$ cat config.mk
export PLATFORM = ihp-sg13g2
export DESIGN_NAME = dmem_arbiter
export DESIGN_NICKNAME = d
export VERILOG_FILES = /design/src/rtl/dmem_arb_pkg.sv /design/src/rtl/dmem_arb_pick.sv /design/src/rtl/dmem_arbiter.sv
export SDC_FILE = /design/constraint.sdc
export NUM_CORES = 1
export LEC_CHECK = 0
export ABC_AREA = 1
export BUFFER_PORTS_ARGS = -buffer_cell sg13g2_buf_1
export CAP_MARGIN = 15
export CORE_AREA = 18 18 186 189
export CTS_BUF_LIST = sg13g2_buf_4 sg13g2_buf_8 sg13g2_buf_16
export DETAILED_ROUTE_END_ITERATION = 10
export DIE_AREA = 0 0 204 207
export PLACE_DENSITY = 0.74
export SLEW_MARGIN = 20
export SYNTH_ARGS = -nofsm -noshare
export SYNTH_HDL_FRONTEND = slang
export SYNTH_SLANG_ARGS = --single-unit
$ cat constraint.sdc
create_clock -name clk -period 1 [get_ports clk]
set_input_delay 0.15 -clock clk [delete_from_list [all_inputs] [get_ports clk]]
set_output_delay 0.15 -clock clk [all_outputs]
set_load 0.05 [all_outputs]
$ cat src/rtl/dmem_arb_pkg.sv
// Shared state/requester encodings and counter widths for the data-memory arbiter.
package dmem_arb_pkg;

    localparam int LAT_CNT_W    = 3;
    localparam int STARVE_CNT_W = 4;

    typedef enum logic [1:0] {IDLE, ISSUE, WAIT, RESP} arb_state_e;
    typedef enum logic {REQ_CPU, REQ_DBG} req_id_e;

endpackage

$ cat src/rtl/dmem_arb_pick.sv
// Grant selection between the cpu and debug requesters; cpu has priority until dbg starves.
module dmem_arb_pick
    import dmem_arb_pkg::*;
#(
    parameter int STARVE_MAX = 4
) (
    input  logic                    cpu_req,
    input  logic                    dbg_req,
    input  logic [STARVE_CNT_W-1:0] starve_cnt,
    output logic                    gnt_valid,
    output req_id_e                 gnt_id
);

    always_comb begin
        gnt_valid = cpu_req | dbg_req;
        gnt_id    = REQ_CPU;
        if (dbg_req && (!cpu_req || starve_cnt == STARVE_CNT_W'(STARVE_MAX))) begin
            gnt_id = REQ_DBG;
        end
    end

endmodule

$ cat src/rtl/dmem_arbiter.sv
// Shares one dmem port between the cpu memory stage and a debug/loader master.
// Optional `DMEM_ARB_ALIGN_CHK_EN adds cpu_err/dbg_err and rejects misaligned accesses.
module dmem_arbiter
    import dmem_arb_pkg::*;
#(
    parameter int ADDR_W     = 32,
    parameter int DATA_W     = 32,
    parameter int RD_LAT     = 1,
    parameter int STARVE_MAX = 4
) (
    input  logic              clk,
    input  logic              rst_n,
    input  logic              cpu_req,
    input  logic              cpu_we,
    input  logic [ADDR_W-1:0] cpu_addr,
    input  logic [DATA_W-1:0] cpu_wdata,
    output logic [DATA_W-1:0] cpu_rdata,
    output logic              cpu_ack,
    output logic              cpu_stall,
    input  logic              dbg_req,
    input  logic              dbg_we,
    input  logic [ADDR_W-1:0] dbg_addr,
    input  logic [DATA_W-1:0] dbg_wdata,
    output logic [DATA_W-1:0] dbg_rdata,
    output logic              dbg_ack,
`ifdef DMEM_ARB_ALIGN_CHK_EN
    output logic              cpu_err,
    output logic              dbg_err,
`endif
    output logic              mem_wr_en,
    output logic [ADDR_W-1:0] mem_addr,
    output logic [DATA_W-1:0] mem_wr_data,
    input  logic [DATA_W-1:0] mem_rd_data,
    output logic              busy
);

    arb_state_e              state_q, state_d;
    req_id_e                 id_q, id_d;
    logic                    we_q, we_d;
    logic [ADDR_W-1:0]       addr_q, addr_d;
    logic [DATA_W-1:0]       wdata_q, wdata_d;
    logic [LAT_CNT_W-1:0]    lat_cnt_q, lat_cnt_d;
    logic [STARVE_CNT_W-1:0] starve_q, starve_d;
    logic [DATA_W-1:0]       cpu_rdata_q, cpu_rdata_d;
    logic [DATA_W-1:0]       dbg_rdata_q, dbg_rdata_d;
    logic                    capture;
    logic                    gnt_valid;
    req_id_e                 gnt_id;
    logic                    sel_we;
    logic [ADDR_W-1:0]       sel_addr;
    logic [DATA_W-1:0]       sel_wdata;
`ifdef DMEM_ARB_ALIGN_CHK_EN
    logic                    err_q, err_d;
`endif

    dmem_arb_pick #(
        .STARVE_MAX (STARVE_MAX)
    ) u_pick (
        .cpu_req    (cpu_req),
        .dbg_req    (dbg_req),
        .starve_cnt (starve_q),
        .gnt_valid  (gnt_valid),
        .gnt_id     (gnt_id)
    );

    assign sel_we    = (gnt_id == REQ_DBG) ? dbg_we    : cpu_we;
    assign sel_addr  = (gnt_id == REQ_DBG) ? dbg_addr  : cpu_addr;
    assign sel_wdata = (gnt_id == REQ_DBG) ? dbg_wdata : cpu_wdata;

    always_ff @(posedge clk or negedge rst_n) begin
        if (!rst_n) begin
            state_q     <= IDLE;
            id_q        <= REQ_CPU;
            we_q        <= 1'b0;
            addr_q      <= '0;
            wdata_q     <= '0;
            lat_cnt_q   <= '0;
            starve_q    <= '0;
            cpu_rdata_q <= '0;
            dbg_rdata_q <= '0;
`ifdef DMEM_ARB_ALIGN_CHK_EN
            err_q       <= 1'b0;
`endif
        end else begin
            state_q     <= state_d;
            id_q        <= id_d;
            we_q        <= we_d;
            addr_q      <= addr_d;
            wdata_q     <= wdata_d;
            lat_cnt_q   <= lat_cnt_d;
            starve_q    <= starve_d;
            cpu_rdata_q <= cpu_rdata_d;
            dbg_rdata_q <= dbg_rdata_d;
`ifdef DMEM_ARB_ALIGN_CHK_EN
            err_q       <= err_d;
`endif
        end
    end

    // Request fields are latched once in IDLE so later input changes cannot disturb the access.
    always_comb begin
        state_d     = state_q;
        id_d        = id_q;
        we_d        = we_q;
        addr_d      = addr_q;
        wdata_d     = wdata_q;
        lat_cnt_d   = lat_cnt_q;
        starve_d    = starve_q;
        cpu_rdata_d = cpu_rdata_q;
        dbg_rdata_d = dbg_rdata_q;
        capture     = 1'b0;
`ifdef DMEM_ARB_ALIGN_CHK_EN
        err_d       = err_q;
`endif
        unique case (state_q)
            IDLE: begin
                if (!dbg_req) begin
                    starve_d = '0;
                end
                if (gnt_valid) begin
                    id_d    = gnt_id;
                    we_d    = sel_we;
                    addr_d  = sel_addr;
                    wdata_d = sel_wdata;
                    state_d = ISSUE;
                    if (gnt_id == REQ_DBG) begin
                        starve_d = '0;
                    end else if (dbg_req && starve_q != STARVE_CNT_W'(STARVE_MAX)) begin
                        starve_d = starve_q + 1'b1;
                    end
`ifdef DMEM_ARB_ALIGN_CHK_EN
                    err_d = (sel_addr[1:0] != 2'b00);
                    if (sel_addr[1:0] != 2'b00) begin
                        state_d = RESP;
                    end
`endif
                end
            end
            ISSUE: begin
                if (we_q) begin
                    state_d = RESP;
                end else if (RD_LAT == 0) begin
                    capture = 1'b1;
                    state_d = RESP;
                end else begin
                    lat_cnt_d = LAT_CNT_W'(RD_LAT - 1);
                    state_d   = WAIT;
                end
            end
            WAIT: begin
                if (lat_cnt_q == '0) begin
                    capture = 1'b1;
                    state_d = RESP;
                end else begin
                    lat_cnt_d = lat_cnt_q - 1'b1;
                end
            end
            RESP: begin
                state_d = IDLE;
            end
            default: begin
                state_d = IDLE;
            end
        endcase
        if (capture) begin
            if (id_q == REQ_CPU) begin
                cpu_rdata_d = mem_rd_data;
            end else begin
                dbg_rdata_d = mem_rd_data;
            end
        end
    end

    // Write enable is gated by state so an async reset drops it before the commit edge.
    assign mem_wr_en   = (state_q == ISSUE) && we_q;
    assign mem_addr    = addr_q;
    assign mem_wr_data = wdata_q;
    assign cpu_ack     = (state_q == RESP) && (id_q == REQ_CPU);
    assign dbg_ack     = (state_q == RESP) && (id_q == REQ_DBG);
    assign cpu_rdata   = cpu_rdata_q;
    assign dbg_rdata   = dbg_rdata_q;
    assign cpu_stall   = cpu_req & ~cpu_ack;
    assign busy        = (state_q != IDLE);
`ifdef DMEM_ARB_ALIGN_CHK_EN
    assign cpu_err     = cpu_ack & err_q;
    assign dbg_err     = dbg_ack & err_q;
`endif

endmodule

==> qor.txt, run 1 <==
Post-DP HPWL: 25,000 um
Yosys top cell by area: dfrbpq_1
MaxCap Viol Count: 0
post-route clock period utilization: 114%
root buf cell: buf_8
ratio of cells with drive above 1 in the final layout: 13.6%
WL Metal2: 17,400 um
post-synth net total: 1,031
most frequent cells in the layout: buf_1, nand2_1, inv_1
first-pass GRT wire length: 51,400 um
DR pass1 iterations: 4
CP Class: reg2reg
Hold Violations, Final: 0
Initial Util: 43.8%
cells after synthesis: 865
Fmax: 0.877 GHz
most common cell after layout, fill and taps aside: buf_1
worst-margin pin slew: 0.258 ns
Final Util: 65.5%
Via density: 5.27
#FFs+latches synth: 139
final setup fails: 135
vias in the first global route: 7,325
n_diodes: 0
mapped cell area: 0.0125 mm^2
Area growth, synth to finish: 49.5%
WL Metal3: 15,700 um
startpoint types: flop
CP Capture Type: flop
Final Cell Area: 0.0187 mm^2
RSZ-0062 raised after global routing: true
synth warn: 1
WL Metal4: 1030 um
Critical Path RT: 1.21 ns
post-route minimum period: 1.14 ns
Die Span Y: 207 um
Overall Global Routing Usage: 10.7%
WL/cell: 25.0 um
post-synth cell types: 20
Port Buf Inserts: 298
CTS Buf Count: 49
DRC errors left: 0
placed inst area: 0.0155 mm^2
Area contributors post-synth: dfrbpq_1, nand2_1, nand3_1
Post-Place Cells: 1,248
total wire length: 34,200 um
Slew headroom: 89.7%
DR vias: 7,187
Pleak: 778 nW
Final Skew: 0.0105 ns
Clk Latency, worst-skew pair: 0.37 ns
top cell type's share of synthesized area: 54.5%
Hold Slack: 0.0239 ns
total negative slack: -6.33 ns
Power Dens Cells: 1660 mW/mm^2
Worst Reg-to-Reg Cells: 8
Clock H-tree levels: 5
peak supply drop: 22,400 uV
worst-case clock buffer depth: 3
Starting DRT DRC Count: 310
core area: 0.0285 mm^2
antenna viol nets, final: 0
crit path max fanout: 7
HP Class: in2reg
row cnt: 45
Clock Sinks: 139
initial antenna violation count: 0
routability cong.: 0.614
largest net degree at the start of global routing: 17
Layout Cells excl Fill: 1,364
Pins Over Slew Limit: 0
fin worst setup slack: -0.140 ns
Mapped Avg Cell Area: 14.4 um^2
Net count, final: 1,521
Critical Path AT: 1.35 ns
CTS tree: built
max-fanout violation count: 1
die area: 0.0422 mm^2
failing checks: fanout limit, setup timing
Die X: 204 um
hold path depth: 5
Overflow after GRT: 0
status: finished, violations left
Tap Count: 0
clock slew at reported path FFs: 0.03 ns
IO Count: 299
register area share after synthesis: 54.5%
-- kinds of logic after synthesis --
| family | after synthesis | synth area share [%] |
|---|---|---|
| buffers and inverters | 225 | 12.9 |
| AOI/OAI and AO/OA | 75 | 5.51 |
| xor gates and xnor gates | 2 | 0.232 |
| and+or+nand+nor | 424 | 26.8 |
| DFF | 139 | 54.5 |
-- routing by layer --
metal   vias to the layer above  part of all wire (%)  track usage [%]
Metal1                     3750                     -                -
Metal2                     3240                    51             26.7
Metal3                      197                    46             17.1
Metal4                        0                   3.0            0.248
Metal5                        -                     0                0
-- critical path, stage by stage (launching register included) --
cell and delay (ns):
dfrbpq_2 0.19, buf_1 0.10, buf_8 0.09, nor2_2 0.08
nand3_1 0.09, buf_4 0.12, buf_8 0.09, buf_8 0.08
o21ai_1 0.15
-- cells in the mapped netlist --
cell      count
buf_1        10
nand2_1     270
inv_2         2
buf_2        16
dfrbpq_1    139
nor2_1       12
nand3_1     134
nor2_2        3
buf_4        14
nand2_2       2
o21ai_1      69
a21oi_1       4
buf_8        10
inv_1       173
xnor2_1       2
a22oi_1       1
nor2b_1       1
nor3_1        1
nand2b_2      1
a221oi_1      1
-- sequential cells by signal, indices dropped and copies added (netlist names) --
register	flops
cpu_rdata	32
we_q	1
id_q	1
state_q	2
mem_addr	32
lat_cnt_q	3
starve_q	4
dbg_rdata	32
mem_wr_data	32
-- per-stage QoR --
step,setup slack [ns],power [mW]
final,-0.140,31.0
after global routing,-0.180,32.3
after CTS,-0.127,30.7
after detailed placement,-0.0291,22.4
after global placement,-0.00628,22.3
after floorplan,0.0224,19.3
-- power by group --
group          total, mW  internal (mW)  switching [mW]
clock               6.82           4.77            2.05
sequential          12.3           11.3            1.01
combinational       11.8           4.02            7.83
total               31.0           20.1            10.9
-- path summary, 6_finish.rpt --
kind | startpoint | slack [ns] | to
max | state_q[0]$_DFFE_PN0P_ | -0.14 | dbg_rdata[17]$_DFFE_PN0P_
min | cpu_wdata[25] | 0.02 | mem_wr_data[25]$_DFFE_PN0P_
max reg2reg | state_q[0]$_DFFE_PN0P_ | -0.14 | dbg_rdata[17]$_DFFE_PN0P_
min reg2reg | mem_addr[0]$_DFFE_PN0P_ | 0.28 | mem_addr[0]$_DFFE_PN0P_
max in group asynchronous | rst_n | 0.44 | mem_wr_data[11]$_DFFE_PN0P_
min in group asynchronous | rst_n | 0.06 | mem_addr[11]$_DFFE_PN0P_
-- area by class of cell --
cell class	count	area, um^2
clock inverters	11	59.9
repair buffers	489	5190
inverters	175	963
fillers	1362	9820
multi-input cells	501	4140
clock buffers	49	1500
flip-flops and latches	139	6810
-- repair_timing --
action | in CTS | in global routing
endpoints found under the hold margin | 65 | 0
gates cloned | 0 | 0
resized for setup | 94 | 17
setup buffers | 23 | 3
pin swaps | 60 | 10
hold buffers | 33 | 0
endpoints found under the setup margin | 25 | 147
No activity file was read; power rests on OpenSTA's default activity.
==> run 2: changes to the inputs <==
==> constraint.sdc (replaced) <==
create_clock -name clk -period 1 [get_ports clk]
set_input_delay 0.1 -clock clk [delete_from_list [all_inputs] [get_ports clk]]
set_output_delay 0.1 -clock clk [all_outputs]
set_load 0.05 [all_outputs]
==> run 2 against run 1 <==
  * The flow still finishes with violations (fanout limit, setup timing)
  * Register-to-register slack better by 0.11 ns
  * Non-clock buffer count grew 80
  * Sequential share of layout area decreased by 2.5 points
  * Clock skew down 0.0021 ns
  * Critical path type unchanged
  * Largest cell class unchanged
==> qor.txt, run 2 (synthesis results as in run 1) <==
most common cell after layout, fill and taps aside: buf_1
initial antenna violation count: 0 (unchanged)
Final Skew: 0.00840 ns (-0.00205 ns)
row cnt: 45 (unchanged)
WL Metal4: 3480 um (+240%)
Die Span Y: 207 um (unchanged)
vias in the first global route: 7,947 (+8.5%)
Final Cell Area: 0.0201 mm^2 (+7.5%)
Fmax: 0.968 GHz (+10%)
Post-Place Cells: 1,247 (-0.080%)
die area: 0.0422 mm^2 (unchanged)
first-pass GRT wire length: 57,000 um (+11%)
IO Count: 299 (unchanged)
Tap Count: 0 (unchanged)
DR pass1 iterations: 4 (unchanged)
CP Class: reg2reg
Pleak: 748 nW (-3.9%)
CTS Buf Count: 49 (unchanged)
Die X: 204 um (unchanged)
Layout Cells excl Fill: 1,444 (+5.9%)
Via density: 5.65 (+7.2%)
hold path depth: 5 (unchanged)
WL/cell: 27.8 um (+11%)
MaxCap Viol Count: 0 (unchanged)
Overflow after GRT: 0 (unchanged)
Top delay family on crit path: simple AND/OR/NAND/NOR gates
fillers: 1,159 (-15%)
HP Class: in2reg
total wire length: 40,100 um (+17%)
r2r endpoint: mem_wr_data[23]$_DFFE_PN0P_
routability cong.: 0.603 (-1.9%)
post-route minimum period: 1.03 ns (-0.107 ns)
Area growth, synth to finish: 60.7%
total negative slack: -0.335 ns (+5.99 ns)
Post-DP HPWL: 25,100 um (+0.35%)
Critical Path RT: 1.24 ns (+0.03 ns)
final setup fails: 20 (-85%)
placed inst area: 0.0155 mm^2 (+0.16%)
root buf cell: buf_8
fin worst setup slack: -0.0336 ns (+0.107 ns)
worst-margin pin slew: 0.263 ns (+0.00506 ns)
Clk Latency, worst-skew pair: 0.37 ns (about the same)
CTS tree: built
cell mode on critical path: nand2_2
Crit path largest cell delay: 0.18 ns (about the same)
ratio of cells with drive above 1 in the final layout: 15.2% (+1.5 points)
failing checks: fanout limit, setup timing
core area: 0.0285 mm^2 (unchanged)
Worst Reg-to-Reg Cells: 10 (+2)
Critical Path AT: 1.28 ns (-0.07 ns)
Power Total: 30.8 mW (-0.52%)
launching point of the worst reg2reg path: starve_q[2]$_DFFE_PN0P_
critical path depth: 10 (+2)
WP buf/inv: 3 (-2)
status: finished, violations left
n_diodes: 0 (unchanged)
peak supply drop: 22,800 uV (+2.0%)
RSZ-0062 raised after global routing: true
startpoint types: flop
largest net degree at the start of global routing: 17 (unchanged)
worst-case clock buffer depth: 3 (unchanged)
Clock H-tree levels: 5 (unchanged)
critical path, cell by cell: inv_2 > nor2_2 > nand2_2 > nand2_2 > nand2_2 > buf_8 > buf_16 > nand2_2 > nand3_1 > nand2_1
clock slew at reported path FFs: 0.03 ns (about the same)
Pins Over Slew Limit: 0 (unchanged)
antenna viol nets, final: 0 (unchanged)
CP Launch Point: starve_q[2]$_DFFE_PN0P_
Critical Path End: mem_wr_data[23]$_DFFE_PN0P_
Starting DRT DRC Count: 590 (+90%)
Overall Global Routing Usage: 12.0% (+1.3 points)
Slowest cell on crit path: dfrbpq_1
Clock Sinks: 139 (unchanged)
most frequent cells in the layout: buf_1, nand2_1, inv_1
Hold Violations, Final: 0 (unchanged)
Initial Util: 43.8% (unchanged)
Net count, final: 1,601 (+5.3%)
Port Buf Inserts: 298 (unchanged)
Power Dens Cells: 1540 mW/mm^2 (-7.4%)
CP Capture Type: flop
post-route clock period utilization: 103% (-11 points)
WL Metal3: 17,000 um (+8.7%)
register-to-register setup slack: -0.03 ns (+0.11 ns)
DR vias: 8,157 (+13%)
Slew headroom: 89.5% (-0.20 points)
max-fanout violation count: 1 (unchanged)
crit path max fanout: 7 (unchanged)
DRC errors left: 0 (unchanged)
WL Metal2: 19,600 um (+12%)
## run 2: cell count changes in the layout (fill, tap and decap cells not counted), moves of 5 or more
cell and delta:
nand2_1 -30, buf_2 -9, buf_16 -5, buf_8 +9, nand2_2 +30, dlygate4sd3_1 +82
## run 2: worst min path at each step
stage | endpoint | slack (ns) | startpoint
finish | mem_wr_data[3]$_DFFE_PN0P_ | 0.02 | dbg_wdata[3]
CTS | mem_addr[31]$_DFFE_PN0P_ | 0.001 | dbg_addr[31]
global placement | lat_cnt_q[2]$_DFFE_PN0P_ | 0.27 | lat_cnt_q[2]$_DFFE_PN0P_
floorplan | cpu_rdata[0]$_DFFE_PN0P_ | 0.20 | rst_n
detailed placement | dbg_rdata[0]$_DFFE_PN0P_ | 0.28 | dbg_rdata[0]$_DFFE_PN0P_
global route | mem_addr[15]$_DFFE_PN0P_ | 0.005 | cpu_addr[15]
## run 2: timing repair
item / 4_1_cts / 5_1_grt
hold buffers: 115 / 0
setup buffers: 12 / 14
cloned: 0 / 0
resized for setup: 48 / 107
hold endpoints to repair: 129 / 0
pin swaps: 5 / 37
endpoints found under the setup margin: 63 / 135
## run 2: layer usage
layer,GRT usage (%),vias up,part of all wire [%]
Metal4,1.27,3,8.7
Metal3,18.0,455,43
Metal5,0,-,0.015
Metal2,30.4,3789,49
Metal1,-,3910,-
## run 2: cell type report
class	count	area [um^2]	share of cell area, %
clock inverter	11	59.9	0.298
timing repair buffer	569	6460	32.2
clock buffer	49	1500	7.49
inverter	175	973	4.85
multi-input combinational	501	4260	21.2
sequential	139	6820	34.0
## run 2: worst register-to-register path: stages (launching register included)
cell and delay (ns):
dfrbpq_1 0.18, inv_2 0.04, nor2_2 0.06, nand2_2 0.06
nand2_2 0.08, nand2_2 0.10, buf_8 0.13, buf_16 0.09
nand2_2 0.03, nand3_1 0.09, nand2_1 0.06
## run 2: stage by stage
| step | setup slack (ns) | hold slack [ns] | util, % |
|---|---|---|---|
| global route | -0.157 | 0.00527 | 70.4 |
| detailed placement | -0.123 | 0.279 | 54.5 |
| finish | -0.0336 | 0.0194 | 70.4 |
| CTS | -0.0553 | 0.00112 | 67.7 |
| global placement | 0.0136 | 0.267 | 54.5 |
| floorplan | 0.0224 | 0.197 | - |
## run 2: report_power, final
| part | total (mW) | internal [mW] | switching (mW) |
|---|---|---|---|
| combinational | 11.6 | 3.74 | 7.90 |
| sequential | 12.4 | 11.3 | 1.05 |
| clock | 6.82 | 4.77 | 2.05 |
==> run 3: changes to the inputs <==
Settings changed: CAP_MARGIN 15 to unset.
Clock period 1 ns to 1.13 ns, I/O delays scaled along.
==> run 3 against run 2 <==
  * The flow finishes with violations (fanout limit)
  * Setup slack better by 0.071 ns
  * Non-clock buffer count is 58 lower
  * Sequential share of layout area is 3.3 points higher
  * Combinational power is 21% lower
  * Critical path depth is 6 lower
  * Final area is 8.9% lower
  * Flip-flop and latch count stayed put
  * Clock power is 12% lower
  * Worst hold slack better by 0.0026 ns
  * Register-to-register slack better by 0.11 ns
  * Utilization is 6.2 points lower
  * Critical endpoint is now cpu_stall
==> qor.txt, run 3 (synthesis results as in run 1) <==
DRC errors left: 0 (unchanged)
post-route clock period utilization: 96.7%
post-route minimum period: 1.09 ns
Initial Util: 43.8% (unchanged)
Hold Violations, Final: 0 (unchanged)
worst-case clock buffer depth: 3 (unchanged)
root buf cell: buf_8
Clk Latency, worst-skew pair: 0.37 ns (about the same)
Overflow after GRT: 0 (unchanged)
Hold Path End: mem_wr_data[22]$_DFFE_PN0P_
MaxCap Viol Count: 0 (unchanged)
total internal power: 16.7 mW (-16%)
Die Span Y: 207 um (unchanged)
CP Class: reg2out
status: finished, violations left
row cnt: 45 (unchanged)
register-to-register setup slack: 0.08 ns (+0.11 ns)
worst-margin pin slew: 0.264 ns (+0.00108 ns)
Clock Sinks: 139 (unchanged)
Slew headroom: 89.5% (about the same)
Critical Path RT: 1.02 ns (-0.22 ns)
Die X: 204 um (unchanged)
total wire length: 35,100 um (-12%)
Hold Startpoint: cpu_wdata[22]
Clock H-tree levels: 5 (unchanged)
Starting DRT DRC Count: 412 (-30%)
Worst Reg-to-Reg Cells: 6 (-4)
Tap Count: 0 (unchanged)
die area: 0.0422 mm^2 (unchanged)
Post-Place Cells: 1,229 (-1.4%)
DR vias: 7,399 (-9.3%)
vias in the first global route: 7,503 (-5.6%)
failing checks: fanout limit
Area growth, synth to finish: 46.5%
Final Skew: 0.0122 ns (+0.00383 ns)
HP Class: in2reg
Port Buf Inserts: 298 (unchanged)
max-fanout violation count: 1 (unchanged)
startpoint types: flop
sequential power share: 41.9% (+1.8 points)
peak supply drop: 39,100 uV (+71%)
ratio of cells with drive above 1 in the final layout: 8.95% (-6.2 points)
WL/cell: 25.3 um (-8.8%)
launching point of the worst reg2reg path: lat_cnt_q[0]$_DFFE_PN0P_
first-pass GRT wire length: 52,700 um (-7.5%)
Net count, final: 1,543 (-3.6%)
Layout Cells excl Fill: 1,386 (-4.0%)
combinational fraction of design power: 35.0% (-2.7 points)
hold path depth: 5 (unchanged)
DR pass1 iterations: 4 (unchanged)
CTS Buf Count: 49 (unchanged)
Via density: 5.34 (-5.5%)
Overall Global Routing Usage: 11.0% (-0.98 points)
core area: 0.0285 mm^2 (unchanged)
clock slew at reported path FFs: 0.02 ns (about the same)
IO Count: 299 (unchanged)
Fmax: 0.915 GHz
total negative slack: 0 ns (+0.335 ns)
CP Capture Type: output pin
switching share of power: 35.8% (+0.14 points)
initial antenna violation count: 0 (unchanged)
most common cell after layout, fill and taps aside: buf_1
largest net degree at the start of global routing: 17 (unchanged)
r2r endpoint: cpu_rdata[7]$_DFFE_PN0P_
Critical Path AT: 0.98 ns (-0.30 ns)
final setup fails: 0 (-100%)
Post-DP HPWL: 25,100 um (+0.18%)
clock group share of total power: 23.1% (+1.0 points)
n_diodes: 0 (unchanged)
crit path max fanout: 5 (-2)
antenna viol nets, final: 0 (unchanged)
Sw Pwr: 9.31 mW (-15%)
CTS tree: built
Pleak: 804 nW (+7.5%)
Power Dens Cells: 1420 mW/mm^2 (-7.4%)
Pins Over Slew Limit: 0 (unchanged)
routability cong.: 0.611 (+1.5%)
most frequent cells in the layout: buf_1, nand2_1, inv_1
==> run 3: cell types whose count changed in the layout (fill, tap and decap cells not counted), sizes merged <==
cell,previous run,this run
dlygate4sd3,115,89
buf,503,471
==> run 3: through the flow <==
step                      setup WS (ns)  instance area, um^2  hold slack, ns  utilization (%)  power [mW]
after floorplan                  0.0440                12500           0.210                -        17.1
after global placement           0.0794                15100           0.270             53.0        19.4
after detailed placement         0.0268                15100           0.269             53.0        19.5
after CTS                      0.000124                18100         0.00125             63.6        25.8
after global routing            -0.0188                18300         0.00339             64.2        27.1
final                            0.0376                18300          0.0220             64.2        26.0
==> run 3: how the worst max path moves through the flow <==
stage | slack (ns) | end | startpoint | depth (start not counted)
final | 0.04 | cpu_stall | state_q[0]$_DFFE_PN0P_ | 4
after global routing | -0.02 | cpu_stall | state_q[0]$_DFFE_PN0P_ | 4
after CTS | 0.0001 | cpu_stall | state_q[0]$_DFFE_PN0P_ | 4
after detailed placement | 0.03 | mem_addr[23]$_DFFE_PN0P_ | dbg_req | 7
after global placement | 0.08 | mem_addr[5]$_DFFE_PN0P_ | dbg_req | 7
after floorplan | 0.04 | cpu_stall | state_q[0]$_DFFE_PN0P_ | 3
==> run 3: worst max-delay path, stage by stage, from the launching register on <==
cell and delay (ns):
dfrbpq_2 0.21, nand2_2 0.05, nor2_2 0.06, nor2_1 0.12
buf_4 0.17
==> run 3: final cells by class <==
type / count / area [um^2]
inverter: 175 / 962
clock buffer: 49 / 1500
sequential: 139 / 6810
clock inverter: 11 / 59.9
fill: 1347 / 10200
multi-input combinational: 501 / 4090
timing repair buffer: 511 / 4860
==> run 3: repair_timing <==
action,4_1_cts,5_1_grt
endpoints found under the hold margin,120,0
setup endpoints to repair,4,67
gates resized for setup,5,29
cloned,0,0
setup buffers,0,8
pin swaps,0,3
hold buffers,89,0
==> run 3: power by group through the flow <==
stage                     Sequential (mW)  Clock [mW]  Combinational, mW
after CTS                            10.9        6.03               8.88
final                                10.9        6.01               9.11
after global routing                 11.1        6.28               9.73
after floorplan                      14.3           0               2.75
after global placement               10.9           0               8.51
after detailed placement             10.9           0               8.65
==> run 3: routing by layer <==
layer,vias up,GRT usage [%],wire [um]
Metal1,3789,-,-
Metal2,3356,27.2,17600
Metal3,252,17.5,15900
Metal4,2,0.667,1630
Metal5,-,0,9
